The PDK used here is IHP SG13G2 with a modified .lib file: the timing, capacitance and power values were changed, while the .lef, .gds and wire RC files are unchanged. All results below are for the modified .lib, and differ from what the original PDK gives.

## config.mk

```make
export PLATFORM = ihp-sg13g2
export DESIGN_NAME = uart_rx_sequencer
export DESIGN_NICKNAME = d
export VERILOG_FILES = /design/src/rtl/uart_pkg.sv /design/src/rtl/uart_baud_tick.sv /design/src/rtl/uart_rx_sequencer.sv
export SDC_FILE = /design/constraint.sdc
export NUM_CORES = 1
export LEC_CHECK = 0
export BUFFER_PORTS_ARGS = -buffer_cell sg13g2_buf_4
export CAP_MARGIN = 20
export CORE_UTILIZATION = 62
export DETAILED_ROUTE_END_ITERATION = 8
export LIB_FILES = /design/modified/sg13g2_stdcell_typ_1p20V_25C.lib
export PLACE_DENSITY = 0.9
export SYNTH_ARGS = -nofsm -noshare
export SYNTH_HDL_FRONTEND = slang
export SYNTH_SLANG_ARGS = --single-unit
```

## constraint.sdc

```tcl
create_clock -name CLK -period 3.8 [get_ports CLK]
set_input_delay 0.38 -clock CLK [delete_from_list [all_inputs] [get_ports CLK]]
set_output_delay 0.38 -clock CLK [all_outputs]
set_load 0.02 [all_outputs]
```

## src/rtl/uart_pkg.sv

```systemverilog
// Shared UART definitions: receive FSM state encoding and default frame/baud parameters.
package uart_pkg;

  localparam int DEF_DATAWIDTH  = 8;
  localparam int DEF_CLK_DIV    = 27;
  localparam int DEF_OVERSAMPLE = 16;

  localparam logic [2:0] ST_IDLE      = 3'd0;
  localparam logic [2:0] ST_START     = 3'd1;
  localparam logic [2:0] ST_DATA      = 3'd2;
  localparam logic [2:0] ST_PARITY    = 3'd3;
  localparam logic [2:0] ST_STOP      = 3'd4;
  localparam logic [2:0] ST_WAIT_IDLE = 3'd5;

endpackage

```

## src/rtl/uart_baud_tick.sv

```systemverilog
// Baud prescaler: counts 0..CLK_DIV-1 and flags a tick on the last count.
// A synchronous clear realigns the tick phase to a detected start edge.
module uart_baud_tick #(
  parameter int CLK_DIV = 27
) (
  input  logic CLK,
  input  logic RST,
  input  logic clear,
  output logic tick
);

  localparam int PW = (CLK_DIV > 1) ? $clog2(CLK_DIV) : 1;
  localparam logic [PW-1:0] LAST = PW'(CLK_DIV - 1);

  logic [PW-1:0] count;

  always_ff @(posedge CLK) begin
    if (RST || clear)       count <= '0;
    else if (count == LAST) count <= '0;
    else                    count <= count + 1'b1;
  end

  assign tick = (count == LAST);

endmodule

```

## src/rtl/uart_rx_sequencer.sv

```systemverilog
// Oversampling UART receive controller feeding the RX FIFO write port.
// Define UART_RX_PARITY_EN to expect one even-parity bit before the stop bit.
module uart_rx_sequencer
  import uart_pkg::*;
#(
  parameter int DATAWIDTH  = DEF_DATAWIDTH,
  parameter int CLK_DIV    = DEF_CLK_DIV,
  parameter int OVERSAMPLE = DEF_OVERSAMPLE
) (
  input  logic                 CLK,
  input  logic                 RST,
  input  logic                 RX,
  input  logic                 ISFULL,
  output logic                 WRITE,
  output logic [DATAWIDTH-1:0] DATA,
  output logic                 FRAME_ERR,
  output logic                 PARITY_ERR,
  output logic                 OVERRUN,
  output logic                 BUSY
);

  localparam int TW = $clog2(OVERSAMPLE);
  localparam int BW = (DATAWIDTH > 1) ? $clog2(DATAWIDTH) : 1;
  localparam logic [TW-1:0] HALF_LAST = TW'(OVERSAMPLE / 2 - 1);
  localparam logic [TW-1:0] FULL_LAST = TW'(OVERSAMPLE - 1);
  localparam logic [BW-1:0] LAST_BIT  = BW'(DATAWIDTH - 1);
`ifdef UART_RX_PARITY_EN
  localparam logic [2:0] AFTER_DATA = ST_PARITY;
`else
  localparam logic [2:0] AFTER_DATA = ST_STOP;
`endif

  logic                 rx_meta, rx_s, rx_d;
  logic [2:0]           state;
  logic                 tick;
  logic [TW-1:0]        tick_cnt;
  logic [BW-1:0]        bit_idx;
  logic [DATAWIDTH-1:0] shreg;
  logic                 fall, half_due, bit_due;
`ifdef UART_RX_PARITY_EN
  logic                 par_bad;
`endif

  // NOTE: reset to the idle level so no false edge appears after reset,
  // unless the line really is low when reset releases.
  always_ff @(posedge CLK) begin
    if (RST) begin
      rx_meta <= 1'b1;
      rx_s    <= 1'b1;
      rx_d    <= 1'b1;
    end else begin
      rx_meta <= RX;
      rx_s    <= rx_meta;
      rx_d    <= rx_s;
    end
  end

  assign fall     = rx_d & ~rx_s;
  assign half_due = tick && (tick_cnt == HALF_LAST);
  assign bit_due  = tick && (tick_cnt == FULL_LAST);

  // Prescaler is held cleared while idle so its phase starts at the edge.
  uart_baud_tick #(.CLK_DIV(CLK_DIV)) u_tick (
    .CLK  (CLK),
    .RST  (RST),
    .clear(state == ST_IDLE),
    .tick (tick)
  );

  always_ff @(posedge CLK) begin
    if (RST) begin
      state     <= ST_IDLE;
      tick_cnt  <= '0;
      bit_idx   <= '0;
      shreg     <= '0;
      DATA      <= '0;
      WRITE     <= 1'b0;
      FRAME_ERR <= 1'b0;
      OVERRUN   <= 1'b0;
      BUSY      <= 1'b0;
`ifdef UART_RX_PARITY_EN
      PARITY_ERR <= 1'b0;
      par_bad    <= 1'b0;
`endif
    end else begin
      WRITE     <= 1'b0;
      FRAME_ERR <= 1'b0;
      OVERRUN   <= 1'b0;
`ifdef UART_RX_PARITY_EN
      PARITY_ERR <= 1'b0;
`endif
      // NOTE: state-specific assignments below come later and therefore win.
      if (tick) tick_cnt <= (tick_cnt == FULL_LAST) ? '0 : tick_cnt + 1'b1;

      case (state)
        ST_IDLE: begin
          tick_cnt <= '0;
          bit_idx  <= '0;
`ifdef UART_RX_PARITY_EN
          par_bad  <= 1'b0;
`endif
          if (fall) begin
            state <= ST_START;
            BUSY  <= 1'b1;
          end
        end
        ST_START: if (half_due) begin
          tick_cnt <= '0;
          if (rx_s) begin
            state <= ST_IDLE;
            BUSY  <= 1'b0;
          end else begin
            state <= ST_DATA;
          end
        end
        ST_DATA: if (bit_due) begin
          shreg   <= {rx_s, shreg[DATAWIDTH-1:1]};
          bit_idx <= bit_idx + 1'b1;
          if (bit_idx == LAST_BIT) state <= AFTER_DATA;
        end
`ifdef UART_RX_PARITY_EN
        ST_PARITY: if (bit_due) begin
          par_bad <= (^shreg) ^ rx_s;
          state   <= ST_STOP;
        end
`endif
        ST_STOP: if (bit_due) begin
          state <= ST_IDLE;
          BUSY  <= 1'b0;
          if (!rx_s) begin
            FRAME_ERR <= 1'b1;
            state     <= ST_WAIT_IDLE;
            BUSY      <= 1'b1;
          end
`ifdef UART_RX_PARITY_EN
          else if (par_bad) PARITY_ERR <= 1'b1;
`endif
          else if (ISFULL) OVERRUN <= 1'b1;
          else begin
            DATA  <= shreg;
            WRITE <= 1'b1;
          end
        end
        ST_WAIT_IDLE: if (rx_s) begin
          state <= ST_IDLE;
          BUSY  <= 1'b0;
        end
        default: begin
          state <= ST_IDLE;
          BUSY  <= 1'b0;
        end
      endcase
    end
  end

`ifndef UART_RX_PARITY_EN
  assign PARITY_ERR = 1'b0;
`endif

endmodule

```

## ihp-sg13g2_excerpts/config.mk

```make
# From ihp-sg13g2/config.mk (excerpt)
# A value set with ?= is a default, which the design's own settings replace.
export DONT_USE_CELLS += \
sg13g2_lgcp_1 \
sg13g2_sighold \
sg13g2_slgcp_1 \
sg13g2_dfrbp_2
export IO_PLACER_V ?= Metal2
export IO_PLACER_H ?= Metal3
export CORE_MARGIN ?= 17.5
export PLACE_DENSITY ?= 0.65
export MIN_ROUTING_LAYER    ?= Metal2
export MAX_ROUTING_LAYER    ?= Metal5
```

## ihp-sg13g2_excerpts/tech.lef

```lef
# From ihp-sg13g2/lef/sg13g2_tech.lef (excerpt)
LAYER Metal1
  TYPE ROUTING ;
  DIRECTION HORIZONTAL ;
  PITCH 0.42 ;
  WIDTH 0.16 ;
END Metal1
LAYER Metal2
  TYPE ROUTING ;
  DIRECTION VERTICAL ;
  PITCH 0.48 ;
  WIDTH 0.20 ;
END Metal2
LAYER Metal3
  TYPE ROUTING ;
  DIRECTION HORIZONTAL ;
  PITCH 0.42 ;
  WIDTH 0.20 ;
END Metal3
LAYER Metal4
  TYPE ROUTING ;
  DIRECTION VERTICAL ;
  PITCH 0.48 ;
  WIDTH 0.20 ;
END Metal4
LAYER Metal5
  TYPE ROUTING ;
  DIRECTION HORIZONTAL ;
  PITCH 0.42 ;
  WIDTH 0.20 ;
END Metal5
# From ihp-sg13g2/lef/sg13g2_stdcell.lef (excerpt)
SITE CoreSite
  CLASS CORE ;
  SIZE 0.48 BY 3.78 ;
END CoreSite
```

## ihp-sg13g2_excerpts/setRC.tcl

```tcl
# From ihp-sg13g2/setRC.tcl (excerpt)
# Resistance in kohm and capacitance in pF, per um of wire. Final timing uses extracted values instead.
set_layer_rc -layer Metal2 -resistance 2.53519E-03 -capacitance 1.69121E-04
set_layer_rc -layer Metal3 -resistance 1.54329E-03 -capacitance 1.82832E-04
set_layer_rc -layer Metal4 -resistance 6.31424E-04 -capacitance 1.66454E-04
set_layer_rc -layer Metal5 -resistance 6.84051E-04 -capacitance 8.57431E-05
set_wire_rc -signal -resistance 2.07259E-03 -capacitance 1.73072E-04
set_wire_rc -clock -resistance 2.48603E-03 -capacitance 1.44812E-04
```

## ihp-sg13g2_excerpts/modified/cells.lib

```liberty
/* Modified .lib (not the original IHP SG13G2 values) */
/* Excerpt of the modified library that the flow read. Cells: for some kinds of gate, the type with
   the most instances after synthesis of the first run. Some cells of the worst setup path after
   synthesis of the first run are included. Some of that path's arcs have their delay table, with
   only the index points near the path's slews and loads. Of an arc's conditions, only those that
   set its delay on the path are kept. Further tables are examples, with their first few index
   points only. Everything else is left out. */
/* /design/modified/sg13g2_stdcell_typ_1p20V_25C.lib (modified) */
library (sg13g2_stdcell_typ_1p20V_25C) {
  delay_model : table_lookup;
  capacitive_load_unit (1,pf);
  leakage_power_unit : "1pW";
  time_unit : "1ns";
  voltage_unit : "1V";
  nom_voltage : 1.2;
  power_lut_template (POWER_7x7ds1) {
    variable_1 : input_transition_time;
    variable_2 : total_output_net_capacitance;
  }
  lu_table_template (TIMING_DELAY_7x7ds1) {
    variable_1 : input_net_transition;
    variable_2 : total_output_net_capacitance;
  }
  power_lut_template (passive_POWER_7x1ds1) {
    variable_1 : input_transition_time;
  }
  cell (sg13g2_a21oi_1) {
    area : 9.072;
    cell_leakage_power : 135.083;
    pin (Y) {
      direction : "output";
      function : "!((A1*A2)+B1)";
      timing () {
        related_pin : "A1";
        timing_sense : negative_unate;
        timing_type : combinational;
        cell_rise (TIMING_DELAY_7x7ds1) {
          index_1 ("0.0186, 0.0966, 0.174");
          index_2 ("0.001, 0.0234");
          values ( \
            "0.0694271, 0.26448", \
            "0.107519, 0.31252", \
            "0.12837, 0.352909" \
          );
        }
      }
    }
    pin (A1) {
      direction : "input";
      capacitance : 0.00388796;
      rise_capacitance : 0.00385184;
      fall_capacitance : 0.00392408;
    }
    pin (A2) {
      direction : "input";
      capacitance : 0.00393384;
      rise_capacitance : 0.00399361;
      fall_capacitance : 0.00387408;
    }
    pin (B1) {
      direction : "input";
      capacitance : 0.00371299;
      rise_capacitance : 0.00380395;
      fall_capacitance : 0.00362205;
    }
  }
  cell (sg13g2_and3_1) {
    area : 12.7008;
    cell_leakage_power : 124.663;
    pin (X) {
      direction : "output";
      function : "(A*B*C)";
    }
    pin (A) {
      direction : "input";
      capacitance : 0.00347394;
      rise_capacitance : 0.00346418;
      fall_capacitance : 0.00348368;
    }
    pin (B) {
      direction : "input";
      capacitance : 0.00344474;
      rise_capacitance : 0.00350245;
      fall_capacitance : 0.00338704;
    }
    pin (C) {
      direction : "input";
      capacitance : 0.0034558;
      rise_capacitance : 0.00352996;
      fall_capacitance : 0.00338164;
    }
  }
  cell (sg13g2_and4_1) {
    area : 14.5152;
    pin (X) {
      direction : "output";
      function : "(A*B*C*D)";
      timing () {
        related_pin : "D";
        timing_sense : positive_unate;
        timing_type : combinational;
        cell_rise (TIMING_DELAY_7x7ds1) {
          index_1 ("0.0966, 0.174");
          index_2 ("0.001, 0.0234, 0.039");
          values ( \
            "0.152533, 0.228272, 0.269586", \
            "0.171214, 0.247904, 0.289208" \
          );
        }
      }
    }
    pin (A) {
      direction : "input";
      capacitance : 0.00324658;
      rise_capacitance : 0.00322827;
      fall_capacitance : 0.0032649;
    }
    pin (B) {
      direction : "input";
      capacitance : 0.00341923;
      rise_capacitance : 0.00346646;
      fall_capacitance : 0.00337199;
    }
    pin (C) {
      direction : "input";
      capacitance : 0.00341293;
      rise_capacitance : 0.00347291;
      fall_capacitance : 0.00335295;
    }
    pin (D) {
      direction : "input";
      capacitance : 0.00342384;
      rise_capacitance : 0.00349675;
      fall_capacitance : 0.00335091;
    }
  }
  cell (sg13g2_buf_1) {
    area : 7.2576;
    cell_leakage_power : 151.134;
    pin (X) {
      direction : "output";
      function : "A";
      timing () {
        related_pin : "A";
        timing_sense : positive_unate;
        timing_type : combinational;
        cell_rise (TIMING_DELAY_7x7ds1) {
          index_1 ("0.0186, 0.0966, 0.174");
          index_2 ("0.001, 0.0234, 0.039");
          values ( \
            "0.0715693, 0.166054, 0.228803", \
            "0.119483, 0.214888, 0.27774", \
            "0.149455, 0.245922, 0.308654" \
          );
        }
      }
    }
    pin (A) {
      direction : "input";
      capacitance : 0.0027387;
      rise_capacitance : 0.0027742;
      fall_capacitance : 0.0027032;
    }
  }
  cell (sg13g2_dfrbpq_1) {
    area : 48.9888;
    cell_leakage_power : 678.986;
    pin (Q) {
      direction : "output";
      function : "IQ";
      timing () {
        related_pin : "CLK";
        timing_sense : non_unate;
        timing_type : rising_edge;
        cell_rise (TIMING_DELAY_7x7ds1) {
          index_1 ("0.0186, 0.0966");
          index_2 ("0.001, 0.0234");
          values ( \
            "0.204769, 0.290238", \
            "0.253987, 0.34021" \
          );
        }
      }
    }
    pin (CLK) {
      direction : "input";
      capacitance : 0.00279738;
      rise_capacitance : 0.00299904;
      fall_capacitance : 0.0025621;
      internal_power () {
        rise_power (passive_POWER_7x1ds1) {
          index_1 ("0.0186, 0.0966");
          values ( \
            "0.0202156, 0.0195087" \
          );
        }
      }
    }
    pin (D) {
      direction : "input";
      capacitance : 0.00143382;
      rise_capacitance : 0.00142363;
      fall_capacitance : 0.00144402;
    }
    pin (RESET_B) {
      direction : "input";
      capacitance : 0.00513753;
      rise_capacitance : 0.00514756;
      fall_capacitance : 0.00512916;
    }
    ff (IQ,IQN) {
      clear : "RESET_B'";
      clocked_on : "CLK";
      next_state : "D";
    }
  }
  cell (sg13g2_inv_1) {
    area : 5.4432;
    cell_leakage_power : 68.6735;
    pin (Y) {
      direction : "output";
      function : "!(A)";
      timing () {
        related_pin : "A";
        timing_sense : negative_unate;
        timing_type : combinational;
        cell_rise (TIMING_DELAY_7x7ds1) {
          index_1 ("0.0186, 0.0966");
          index_2 ("0.001, 0.0234");
          values ( \
            "0.0246776, 0.101876", \
            "0.0478001, 0.152855" \
          );
        }
      }
    }
    pin (A) {
      direction : "input";
      capacitance : 0.00335492;
      rise_capacitance : 0.00341546;
      fall_capacitance : 0.00329438;
    }
  }
  cell (sg13g2_mux2_1) {
    area : 18.144;
    cell_leakage_power : 327.631;
    pin (X) {
      direction : "output";
      function : "(!S*A0)+(S*A1)";
      timing () {
        related_pin : "S";
        timing_sense : positive_unate;
        timing_type : combinational;
        when : "(!A0 * A1)";
        cell_fall (TIMING_DELAY_7x7ds1) {
          index_1 ("0.0186, 0.0966, 0.174");
          index_2 ("0.001, 0.0234");
          values ( \
            "0.0833379, 0.134059", \
            "0.106814, 0.157711", \
            "0.12373, 0.175662" \
          );
        }
      }
      internal_power () {
        related_pin : "S";
        rise_power (POWER_7x7ds1) {
          index_1 ("0.0186, 0.0966, 0.174");
          index_2 ("0.001, 0.0234");
          values ( \
            "0.00998445, 0.0104031", \
            "0.00988397, 0.0102814", \
            "0.00984965, 0.0101692" \
          );
        }
      }
    }
    pin (A0) {
      direction : "input";
      capacitance : 0.00367033;
      rise_capacitance : 0.00372637;
      fall_capacitance : 0.00361427;
    }
    pin (A1) {
      direction : "input";
      capacitance : 0.00380769;
      rise_capacitance : 0.00386351;
      fall_capacitance : 0.00375186;
    }
    pin (S) {
      direction : "input";
      capacitance : 0.00666641;
      rise_capacitance : 0.0067275;
      fall_capacitance : 0.00660532;
    }
  }
  cell (sg13g2_nand2_1) {
    area : 7.2576;
    cell_leakage_power : 85.3079;
    pin (Y) {
      direction : "output";
      function : "!(A*B)";
      internal_power () {
        related_pin : "B";
        rise_power (POWER_7x7ds1) {
          index_1 ("0.0186, 0.0966");
          index_2 ("0.001, 0.0234");
          values ( \
            "0.00209078, 0.00224892", \
            "0.00192727, 0.00210301" \
          );
        }
      }
    }
    pin (A) {
      direction : "input";
      capacitance : 0.00386715;
      rise_capacitance : 0.00392304;
      fall_capacitance : 0.00381125;
    }
    pin (B) {
      direction : "input";
      capacitance : 0.00399068;
      rise_capacitance : 0.00414868;
      fall_capacitance : 0.00383267;
    }
  }
  cell (sg13g2_nand4_1) {
    area : 10.8864;
    pin (Y) {
      direction : "output";
      function : "!(A*B*C*D)";
      timing () {
        related_pin : "C";
        timing_sense : negative_unate;
        timing_type : combinational;
        cell_fall (TIMING_DELAY_7x7ds1) {
          index_1 ("0.174, 0.3294");
          index_2 ("0.001, 0.0234, 0.039");
          values ( \
            "0.099438, 0.253668, 0.353798", \
            "0.120882, 0.291593, 0.39492" \
          );
        }
      }
    }
    pin (A) {
      direction : "input";
      capacitance : 0.00384718;
      rise_capacitance : 0.00388931;
      fall_capacitance : 0.00380504;
    }
    pin (B) {
      direction : "input";
      capacitance : 0.00403386;
      rise_capacitance : 0.00416335;
      fall_capacitance : 0.00390434;
    }
    pin (C) {
      direction : "input";
      capacitance : 0.00405895;
      rise_capacitance : 0.00420548;
      fall_capacitance : 0.00391242;
    }
    pin (D) {
      direction : "input";
      capacitance : 0.00401912;
      rise_capacitance : 0.0041825;
      fall_capacitance : 0.00385574;
    }
  }
  cell (sg13g2_nor2_1) {
    area : 7.2576;
    cell_leakage_power : 102.825;
    pin (Y) {
      direction : "output";
      function : "!(A+B)";
      timing () {
        related_pin : "A";
        timing_sense : negative_unate;
        timing_type : combinational;
        cell_rise (TIMING_DELAY_7x7ds1) {
          index_1 ("0.0186, 0.0966, 0.174");
          index_2 ("0.001, 0.0234, 0.039");
          values ( \
            "0.0515959, 0.212688, 0.323116", \
            "0.080701, 0.250969, 0.361769", \
            "0.0965156, 0.284371, 0.396584" \
          );
        }
      }
    }
    pin (A) {
      direction : "input";
      capacitance : 0.00337515;
      rise_capacitance : 0.00334352;
      fall_capacitance : 0.00340679;
    }
    pin (B) {
      direction : "input";
      capacitance : 0.00324016;
      rise_capacitance : 0.00332197;
      fall_capacitance : 0.00315833;
    }
  }
  cell (sg13g2_o21ai_1) {
    area : 9.072;
    cell_leakage_power : 167.165;
    pin (Y) {
      direction : "output";
      function : "!((A1+A2)*B1)";
      timing () {
        related_pin : "A1";
        timing_sense : negative_unate;
        timing_type : combinational;
        cell_rise (TIMING_DELAY_7x7ds1) {
          index_1 ("0.174, 0.3294, 0.6408");
          index_2 ("0.001, 0.0234, 0.039");
          values ( \
            "0.14691, 0.366057, 0.505421", \
            "0.180832, 0.431532, 0.576747", \
            "0.22841, 0.540553, 0.703987" \
          );
        }
      }
    }
    pin (A1) {
      direction : "input";
      capacitance : 0.00424815;
      rise_capacitance : 0.00436487;
      fall_capacitance : 0.00413144;
    }
    pin (A2) {
      direction : "input";
      capacitance : 0.00420916;
      rise_capacitance : 0.0044447;
      fall_capacitance : 0.00397361;
    }
    pin (B1) {
      direction : "input";
      capacitance : 0.00404413;
      rise_capacitance : 0.00415752;
      fall_capacitance : 0.00393075;
    }
  }
  cell (sg13g2_or2_1) {
    area : 9.072;
    cell_leakage_power : 117.193;
    pin (X) {
      direction : "output";
      function : "(A+B)";
      timing () {
        related_pin : "A";
        timing_sense : positive_unate;
        timing_type : combinational;
        cell_rise (TIMING_DELAY_7x7ds1) {
          index_1 ("0.0186, 0.0966, 0.174");
          index_2 ("0.001, 0.0234, 0.039");
          values ( \
            "0.05073, 0.110107, 0.149197", \
            "0.0841774, 0.144025, 0.183163", \
            "0.105747, 0.166378, 0.205478" \
          );
        }
      }
    }
    pin (A) {
      direction : "input";
      capacitance : 0.00318469;
      rise_capacitance : 0.0031725;
      fall_capacitance : 0.00319687;
    }
    pin (B) {
      direction : "input";
      capacitance : 0.00296328;
      rise_capacitance : 0.00303016;
      fall_capacitance : 0.0028964;
    }
  }
  cell (sg13g2_tiehi) {
    area : 7.2576;
    cell_leakage_power : 75.4859;
    pin (L_HI) {
      direction : "output";
      function : "1";
    }
  }
  cell (sg13g2_xnor2_1) {
    area : 14.5152;
    cell_leakage_power : 138.285;
    pin (Y) {
      direction : "output";
      function : "!(A^B)";
      timing () {
        related_pin : "A";
        timing_sense : non_unate;
        timing_type : combinational;
        cell_rise (TIMING_DELAY_7x7ds1) {
          index_1 ("0.0186, 0.0966, 0.174");
          index_2 ("0.001, 0.0234, 0.039");
          values ( \
            "0.0766985, 0.262845, 0.389649", \
            "0.115532, 0.308202, 0.435519", \
            "0.139657, 0.347377, 0.475795" \
          );
        }
      }
    }
    pin (A) {
      direction : "input";
      capacitance : 0.00635262;
      rise_capacitance : 0.00639013;
      fall_capacitance : 0.00631512;
    }
    pin (B) {
      direction : "input";
      capacitance : 0.00574979;
      rise_capacitance : 0.00577386;
      fall_capacitance : 0.00572572;
    }
  }
}
```

# results with the modified .lib
* Cells and area after synthesis of the first run, for the excerpt's cell types *
instances and area
  cell type         number  total area (um^2)
  dfrbpq_1          38      1,861.6
  nand2_1           26      188.7
  nor2_1            18      130.6
  a21oi_1           15      136.1
  mux2_1            9       163.3
  o21ai_1           9       81.6
  inv_1             7       38.1
  or2_1             6       54.4
  buf_1             5       36.3
  nand4_1           4       43.5
  xnor2_1           3       43.5
  and3_1            3       38.1
  and4_1            1       14.5
  tiehi             1       7.3
  other types (18)  40      420.9
  total             185     3,258.6

* Worst setup path after synthesis of the first run, arc by arc *
No wires, ideal clock.

launch
  kind = register to register
  launch clock arrival = 0.0000 ns

arcs
  cell type  timing arc  edges         input slew (ns)  output load (pF)  arc delay (ns)  output arrival (ns)
  dfrbpq_1   CLK to Q    rise to rise  0.0000           0.0191            0.2621          0.2621
  and4_1     D to X      rise to rise  0.1137           0.0042            0.1674          0.4295
  nand4_1    D to Y      rise to fall  0.0407           0.0312            0.2674          0.6969
  o21ai_1    A1 to Y     fall to rise  0.2954           0.0081            0.2502          0.9472
  nand4_1    C to Y      rise to fall  0.1842           0.0104            0.1663          1.1134
  mux2_1     S to X      fall to fall  0.1398           0.0040            0.1231          1.2365
  o21ai_1    A2 to Y     fall to rise  0.0303           0.0014            0.0850          1.3215

end of the path
  data arrival time = 1.3215 ns
  data required time = 3.6210 ns
  setup slack = 2.2995 ns

# results with the modified .lib
==> results of run 1 <==
layout make-up:
class	instances	area [µm²]
multi-input cells	131	1290
inverters	7	38.1
flip-flops and latches	38	1860
tie cells	39	283
fillers	190	994
repair buffers	24	283
clock buffers	11	149
worst max path at each step:
stage          slack (ns)       startpoint  depth (start not counted)  endpoint
2_1_floorplan        2.30      tick_cnt[3]                          6  state[2]
3_3_place_gp         2.11      tick_cnt[3]                          6   DATA[3]
3_5_place_dp         2.03      tick_cnt[3]                          6   DATA[7]
4_1_cts              2.01      tick_cnt[3]                          6   DATA[7]
5_1_grt              1.82  u_tick.count[2]                          6   DATA[7]
6_report             2.01      tick_cnt[3]                          6   DATA[7]
registers in the layout, summed over array words and instances, names as in the netlist:
register      flops
BUSY              1
DATA              8
FRAME_ERR         1
OVERRUN           1
WRITE             1
bit_idx           3
rx_d              1
rx_meta           1
rx_s              1
shreg             8
state             3
tick_cnt          4
u_tick.count      5
cells in the final DEF, fill, tap and decap left out, drive strengths merged:
cell type,n
inv,7
nor2,19
or2,6
or4,2
o21ai,9
nor4,2
xnor2,3
and4,1
tielo,1
xor2,3
nor2b,10
or3,1
nor3,4
mux2,9
and3,3
nand3b,1
nand2b,4
and2,3
nand3,2
nand4,4
a22oi,2
a21oi,16
tiehi,38
nand2,27
dfrbpq,38
buf,35
synth_stat cells, drive strengths merged:
| cell | instances | area [µm²] |
|---|---|---|
| and2 | 3 | 27.2 |
| inv | 7 | 38.1 |
| nand3b | 1 | 12.7 |
| or2 | 6 | 54.4 |
| nand2b | 4 | 41.7 |
| tielo | 1 | 7.26 |
| a22oi | 2 | 21.7 |
| mux2 | 9 | 163 |
| and4 | 1 | 14.5 |
| nand4 | 4 | 43.5 |
| nand3 | 2 | 18.1 |
| o21ai | 9 | 81.6 |
| tiehi | 1 | 7.26 |
| xor2 | 3 | 43.5 |
| or4 | 2 | 29.0 |
| buf | 7 | 54.4 |
| a21oi | 16 | 151 |
| dfrbpq | 38 | 1860 |
| nor2b | 10 | 94.3 |
| xnor2 | 3 | 43.5 |
| and3 | 3 | 38.1 |
| nor4 | 2 | 21.8 |
| nor2 | 19 | 142 |
| or3 | 1 | 12.7 |
| nand2 | 27 | 200 |
| nor3 | 4 | 36.3 |
power groups by stage:
stage	Combinational, mW	Clock [mW]	Sequential (mW)
2_1_floorplan	0.0408	0	1.02
3_3_place_gp	0.0492	0	1.02
3_5_place_dp	0.0518	0	1.02
4_1_cts	0.0519	0.197	0.999
5_1_grt	0.0586	0.212	0.998
6_report	0.0534	0.192	0.999
cell families (layout without fill, tap and decap cells):
group                  after synthesis  count (layout)  share of synthesized area, %
flip-flops                          38              38                          57.1
multiplexers                         9               9                          5.01
buffers and inverters               14              42                          2.84
XOR/XNOR                             6               6                          2.67
AO/OA/AOI/OAI                       27              27                          7.79
AND/OR/NAND/NOR                     89              89                          24.1
other                                2              39                         0.445
metal layers:
layer | vias to the layer above | GRT usage, % | part of all wire, %
Metal1 | 735 | - | -
Metal2 | 605 | 18.9 | 54
Metal3 | 44 | 9.86 | 42
Metal4 | 0 | 0.0852 | 3.8
Metal5 | - | 0 | 0
==> results.py, run 1 <==
metrics = {
    "run_status": {
        "outcome": "finished clean",
    },
    "clock_tree": {
        "htreeDepth": 3,
        "postCtsHoldBufs": 0,
        "cts_tree": "built",
        "insertion_delay_ns": 0.35,
        "cts.sinks": 38,
        "post-cts-setup-buffers": 0,
        "root_buffer": "buf_4",
        "cts_buffers": 9,
        "clockBufferDepth": 2,
        "ctsResizeCount": 0,
        "path_clk_slew_ns": 0.06,
    },
    "power": {
        "powerDensity_mw_per_mm2": 319,
        "p_leak_nw": 111,
        "ir_worst_vdd_uv": 2130,
        "power_frac_comb_pct": 4.3,
        "p_sw_mw": 0.129,
        "p_sw_share_pct": 10.4,
        "p_int_mw": 1.12,
        "power_mw": 1.24,
        "power.share.clock_pct": 15.5,
        "p_seq_share_pct": 80.3,
    },
    "worst_setup_path": {
        "crit_arrival_ns": 1.97,
        "critPathLaunchType": "flop",
        "path_buf_inv": 1,
        "cp_cell_sequence": "and4_1, nand4_1, or3_1, buf_1, mux2_1, nor2b_1",
        "cp.required_ns": 3.98,
        "end_kind": "flop",
        "ff2ff_path_depth": 6,
        "critical_path_class": "flop to flop",
        "worstReg2RegStart": "tick_cnt[3]",
        "critPathTopFamily": "simple AND/OR/NAND/NOR gates",
        "path_max_fanout": 8,
        "cpPeakStageDelay_ns": 0.34,
        "ff2ff_setup_slack_ns": 2.01,
        "reg2reg_to": "DATA[7]",
        "cpMaxStageDelayCell": "nand4_1",
    },
    "routing": {
        "wl_per_cell_um": 19.8,
        "drt_iter0_markers": 97,
        "wirelength_um": 4950,
        "metal3_wirelength_um": 2070,
        "vias": 1384,
        "wl_metal2_um": 2700,
        "dr_wl_metal4_um": 190,
        "ant_nets": 0,
        "drcViolationCount": 0,
        "vias_per_cell": 5.54,
        "first_pass_iters": 4,
    },
    "yosys": {
        "seq_area_frac_synth_pct": 57.1,
        "ys_seq_elements": 38,
        "ys_types": 32,
        "yosysWarnings": 1,
        "synthCells": 185,
        "netlist_area_mm2": 0.00326,
        "avgSynthCellArea_um2": 17.6,
    },
    "die": {
        "die_w_um": 107,
        "die_height_um": 107,
        "dieArea_mm2": 0.0116,
        "io_pins": 17,
        "num_tap_cells": 0,
        "coreArea_mm2": 0.00490,
        "initial_core_util_pct": 66.5,
        "rows": 18,
    },
    "timing": {
        "setup_viol": 0,
        "maxSlewHeadroom_pct": 78.2,
        "skew_ns": 0.00544,
        "period_minus_slack_ns": 1.79,
        "setup_ws_ns": 2.01,
        "hold_viol_final": 0,
        "finalCritPeriodShare_pct": 47.2,
        "worst_pin_slew_ns": 0.546,
        "tns_ns": 0,
        "fin_hold_ws_ns": 0.226,
        "max_clock_freq_mhz": 558,
        "slew_violations": 0,
        "rsz0062_at_grt": "false",
        "fanout_violations": 0,
    },
    "grt": {
        "overflow": 0,
        "grt_start_max_net_pins": 9,
        "grt_pass1_vias": 1387,
        "grt_pass1_wl_um": 8520,
        "grt.total_usage_pct": 6.92,
        "antenna_found_initial": 0,
    },
    "min_path": {
        "hold_start": "RX",
        "hold_depth": 2,
        "hold_path_end": "rx_meta",
        "hp-class": "primary input to flop",
    },
    "layout": {
        "final_area_mm2": 0.00390,
        "antenna_cells": 0,
        "fin_util_pct": 79.7,
        "drive_gt1_share_pct": 12.4,
        "nNetsFinal": 254,
        "syn2layout_area_growth_pct": 19.8,
        "final_cells": 250,
    },
    "placement": {
        "placed_area_mm2": 0.00376,
        "hpwl_um": 3870,
        "globalplace.congestion": 0.479,
        "placed_cells": 239,
        "numPortBuffers": 15,
        "post-place-ws_ns": 2.03,
    },
    "flow_run": {
        "drv_cap": 0,
    },
}
(Power assumes the default switching activity.)
==> inputs of run 2 (changes only) <==
CORE_UTILIZATION = 52   (was 62)
PLACE_DENSITY = 0.81   (was 0.9)
clock period = 1.4 ns   (was 3.8 ns; I/O delays follow)
# results with the modified .lib
==> results.py, run 2 (same netlist as run 1, synthesis figures left out) <==
metrics = {
    "power": {
        "p_sw_share_pct": 10.5,
        "powerDensity_mw_per_mm2": 792,
        "p_int_mw": 3.05,
        "power.share.clock_pct": 15.4,
        "power_frac_comb_pct": 4.9,
        "p_leak_nw": 169,
        "ir_worst_vdd_uv": 3870,
        "p_seq_share_pct": 79.7,
        "power_mw": 3.41,
        "p_sw_mw": 0.358,
    },
    "layout": {
        "fill_cells": 260,
        "final_cells": 278,
        "final_common_cell": "tiehi",
        "syn2layout_area_growth_pct": 32.0,
        "antenna_cells": 0,
        "final_area_mm2": 0.00430,
        "nNetsFinal": 282,
        "drive_gt1_share_pct": 21.6,
        "final_cell_mix": "tiehi, dfrbpq_1, buf_1, buf_4, nand2_1",
        "top_regs": "DATA: 8 flops, shreg: 8 flops, u_tick.count: 5 flops",
        "seq_area_mm2": 0.00187,
        "multi_input_area_mm2": 0.00135,
    },
    "clock_tree": {
        "cts_buffers": 9,
        "htreeDepth": 3,
        "insertion_delay_ns": 0.36,
        "path_clk_slew_ns": 0.06,
        "cts_tree": "built",
        "cts.sinks": 38,
        "clockBufferDepth": 2,
        "root_buffer": "buf_4",
    },
    "timing": {
        "fanout_violations": 0,
        "setup_viol": 24,
        "finalCritPeriodShare_pct": 105,
        "slew_violations": 0,
        "maxSlewHeadroom_pct": 89.2,
        "period_minus_slack_ns": 1.47,
        "skew_ns": 0.00419,
        "hold_viol_final": 0,
        "fin_hold_ws_ns": 0.0176,
        "worst_pin_slew_ns": 0.272,
        "setup_ws_ns": -0.0684,
        "rsz0062_at_grt": "true",
        "max_clock_freq_mhz": 681,
    },
    "placement": {
        "numPortBuffers": 15,
        "globalplace.congestion": 0.454,
        "hpwl_um": 3880,
        "post-place-ws_ns": -0.0316,
        "placed_cells": 260,
        "placed_area_mm2": 0.00398,
    },
    "grt": {
        "grt_pass1_vias": 1401,
        "antenna_found_initial": 0,
        "grt_pass1_wl_um": 8330,
        "grt_start_max_net_pins": 9,
        "grt.total_usage_pct": 6.00,
        "overflow": 0,
    },
    "routing": {
        "first_pass_iters": 4,
        "ant_nets": 0,
        "wirelength_um": 5240,
        "drt_iter0_markers": 43,
        "wl_per_cell_um": 18.8,
        "vias_per_cell": 5.22,
        "vias": 1451,
        "drcViolationCount": 0,
    },
    "die": {
        "coreArea_mm2": 0.00595,
        "rows": 20,
        "num_tap_cells": 0,
        "io_pins": 17,
        "die_w_um": 114,
        "initial_core_util_pct": 54.8,
        "dieArea_mm2": 0.0130,
        "die_height_um": 114,
    },
    "worst_setup_path": {
        "crit_end": "state[2]",
        "cp.required_ns": 1.59,
        "cpMaxStageDelayCell": "dfrbpq_1",
        "worstReg2RegStart": "tick_cnt[3]",
        "crit_arrival_ns": 1.66,
        "end_kind": "flop",
        "ff2ff_setup_slack_ns": -0.07,
        "path_max_fanout": 7,
        "cp.depth": 7,
        "critPathTopFamily": "simple AND/OR/NAND/NOR gates",
        "path_buf_inv": 1,
        "critical_path_class": "flop to flop",
        "reg2reg_to": "state[2]",
        "crit_start": "tick_cnt[3]",
        "cp_cell_sequence": "and4_1, nand4_1, buf_8, o21ai_1, nand4_1, mux2_1, o21ai_1",
        "ff2ff_path_depth": 7,
        "critPathLaunchType": "flop",
        "cpPeakStageDelay_ns": 0.26,
    },
    "run_status": {
        "outcome": "complete, but fails checks",
        "violations": "negative setup slack",
    },
    "flow_run": {
        "drv_cap": 0,
    },
    "min_path": {
        "hp-class": "primary input to flop",
    },
}
## run 2: layout make-up
type | count | area share, %
sequential | 38 | 43.6
multi-input combinational | 131 | 31.5
timing repair buffer | 52 | 14.0
tie | 39 | 6.58
clock buffer | 11 | 3.46
inverter | 7 | 0.886
## run 2: timing repair
| action | CTS | global route |
|---|---|---|
| hold endpoints to repair | 2 | 0 |
| hold buffers | 2 | 0 |
| resized for setup | 6 | 19 |
| setup buffers | 2 | 3 |
| setup endpoints to repair | 14 | 27 |
| pin swaps | 5 | 13 |
## run 2: stage by stage
| step | TNS, ns | utilization [%] |
|---|---|---|
| after CTS | -0.338 | 70.4 |
| after global routing | -2.88 | 72.3 |
| final | -0.616 | 72.3 |
| after global placement | -0.00936 | 66.9 |
| after floorplan | -0.192 | - |
| after detailed placement | -0.112 | 66.9 |
## run 2: power groups by stage
stage / combinational (mW) / clock (mW) / sequential [mW]
5_1_grt: 0.185 / 0.579 / 2.71
3_3_place_gp: 0.150 / 0 / 2.76
3_5_place_dp: 0.154 / 0 / 2.76
4_1_cts: 0.163 / 0.541 / 2.71
6_report: 0.167 / 0.524 / 2.71
2_1_floorplan: 0.111 / 0 / 2.76
## run 2: how the worst min path moves through the flow
| stage | startpoint | to | cells after the start |
|---|---|---|---|
| 2_1_floorplan | ISFULL | OVERRUN | 2 |
| 6_report | RST | DATA[5] | 2 |
| 4_1_cts | RST | DATA[5] | 2 |
| 3_5_place_dp | rx_meta | rx_s | 1 |
| 5_1_grt | RST | DATA[5] | 2 |
| 3_3_place_gp | rx_meta | rx_s | 1 |
## run 2: routing by layer
layer / routed length, µm / vias to the layer above / global-route usage, %
Metal2: 3090 / 628 / 16.8
Metal1: - / 798 / -
Metal3: 2020 / 25 / 8.22
Metal4: 128 / 0 / 0
Metal5: 0 / - / 0
==> inputs of run 3 (changes only) <==
HOLD_SLACK_MARGIN = 0.02   (was default)
# results with the modified .lib
==> results.py, run 3 (same netlist as run 1, synthesis figures left out) <==
metrics = {
    "timing": {
        "fanout_violations": 0,
        "slew_violations": 0,
        "rsz0062_at_grt": "true",
        "max_clock_freq_mhz": 670,
        "period_minus_slack_ns": 1.49,
        "setup_viol": 25,
        "setup_ws_ns": -0.0931,
        "finalCritPeriodShare_pct": 107,
        "worst_pin_slew_ns": 0.272,
        "maxSlewHeadroom_pct": 89.2,
        "fin_hold_ws_ns": 0.137,
        "hold_viol_final": 0,
        "skew_ns": 0.00460,
    },
    "worst_setup_path": {
        "cp.required_ns": 1.60,
        "critPathLaunchType": "flop",
        "end_kind": "flop",
        "crit_arrival_ns": 1.69,
        "ff2ff_setup_slack_ns": -0.09,
        "critical_path_class": "flop to flop",
        "path_max_fanout": 7,
    },
    "die": {
        "num_tap_cells": 0,
        "dieArea_mm2": 0.0130,
        "rows": 20,
        "die_height_um": 114,
        "initial_core_util_pct": 54.8,
        "coreArea_mm2": 0.00595,
        "die_w_um": 114,
        "io_pins": 17,
    },
    "routing": {
        "dr_wl_metal4_um": 84,
        "ant_nets": 0,
        "metal3_wirelength_um": 2080,
        "wl_per_cell_um": 19.2,
        "drt_iter0_markers": 56,
        "wl_metal2_um": 3210,
        "vias_per_cell": 5.24,
        "vias": 1468,
        "drcViolationCount": 0,
        "wirelength_um": 5380,
        "first_pass_iters": 4,
    },
    "layout": {
        "final_area_mm2": 0.00433,
        "nNetsFinal": 284,
        "drive_gt1_share_pct": 21.4,
        "antenna_cells": 0,
        "final_cell_mix": "tiehi, dfrbpq_1, buf_1, buf_4, nand2_1",
        "top_regs": "DATA: 8 flops, shreg: 8 flops, u_tick.count: 5 flops",
        "syn2layout_area_growth_pct": 33.0,
        "final_common_cell": "tiehi",
    },
    "min_path": {
        "hp-class": "primary input to flop",
    },
    "power": {
        "power.share.clock_pct": 15.4,
        "powerDensity_mw_per_mm2": 787,
        "ir_worst_vdd_uv": 3920,
        "p_sw_share_pct": 10.6,
        "p_seq_share_pct": 79.5,
        "power_frac_comb_pct": 5.0,
        "p_leak_nw": 168,
        "p_sw_mw": 0.362,
        "p_int_mw": 3.05,
    },
    "grt": {
        "grt_pass1_vias": 1401,
        "grt_pass1_wl_um": 8330,
        "grt.total_usage_pct": 6.00,
        "grt_start_max_net_pins": 9,
        "antenna_found_initial": 0,
        "overflow": 0,
    },
    "run_status": {
        "outcome": "complete, but fails checks",
        "violations": "negative setup slack",
    },
    "clock_tree": {
        "cts_tree": "built",
        "path_clk_slew_ns": 0.06,
        "htreeDepth": 3,
        "cts.sinks": 38,
        "cts_buffers": 9,
        "clockBufferDepth": 2,
        "root_buffer": "buf_4",
        "insertion_delay_ns": 0.36,
    },
    "flow_run": {
        "drv_cap": 0,
    },
    "placement": {
        "globalplace.congestion": 0.454,
        "numPortBuffers": 15,
        "placed_area_mm2": 0.00398,
        "hpwl_um": 3880,
    },
}
run 3: per-stage QoR:
| step | total power [mW] | utilization, % | worst slack [ns] | cells | TNS [ns] |
|---|---|---|---|---|---|
| after CTS | 3.42 | 70.4 | -0.0462 | 275 | -0.338 |
| after global placement | 2.91 | 66.9 | -0.00936 | 260 | -0.00936 |
| after floorplan | 2.87 | - | -0.0866 | 222 | -0.192 |
| after detailed placement | 2.91 | 66.9 | -0.0316 | 260 | -0.112 |
| final | 3.41 | 72.8 | -0.0931 | 280 | -1.24 |
| after global routing | 3.48 | 72.8 | -0.200 | 280 | -3.72 |
run 3: per-layer routing:
metal | vias to the layer above | global-route usage (%) | part of all wire, %
Metal1 | 803 | - | -
Metal2 | 641 | 16.8 | 60
Metal4 | 0 | 0 | 1.6
Metal5 | - | 0 | 0
Metal3 | 24 | 8.22 | 39
run 3: final cells by class:
| class | instances | area [µm²] |
|---|---|---|
| fillers | 256 | 1620 |
| inverters | 7 | 38.1 |
| repair buffers | 54 | 637 |
| multi-input cells | 131 | 1350 |
| tie cells | 39 | 283 |
| clock buffers | 11 | 149 |
| flip-flops and latches | 38 | 1870 |
run 3: critical path, stage by stage (launching register included):
cell	delay, ns
dfrbpq_1	0.26
nor2b_2	0.18
nand4_1	0.14
buf_8	0.18
o21ai_1	0.17
nand4_1	0.18
mux2_1	0.13
o21ai_1	0.09
run 3: path summary, 6_finish.rpt:
kind,to,from,depth (start not counted)
worst min-delay path,BUSY,RST,3
worst max register to register,state[2],u_tick.count[4],7
worst min register to register,rx_s,rx_meta,1
worst max-delay path,state[2],u_tick.count[4],7
run 3: what timing repair did:
action | CTS | global route
endpoints found under the hold margin | 2 | 2
setup buffers | 2 | 3
pin swaps | 5 | 13
hold buffers | 2 | 2
gates resized for setup | 6 | 19
endpoints found under the setup margin | 14 | 27
run 3: power by group through the flow:
stage	combinational, mW	clock, mW	sequential, mW
6_report	0.172	0.527	2.71
3_3_place_gp	0.150	0	2.76
3_5_place_dp	0.154	0	2.76
4_1_cts	0.163	0.541	2.71
2_1_floorplan	0.111	0	2.76
5_1_grt	0.190	0.579	2.71
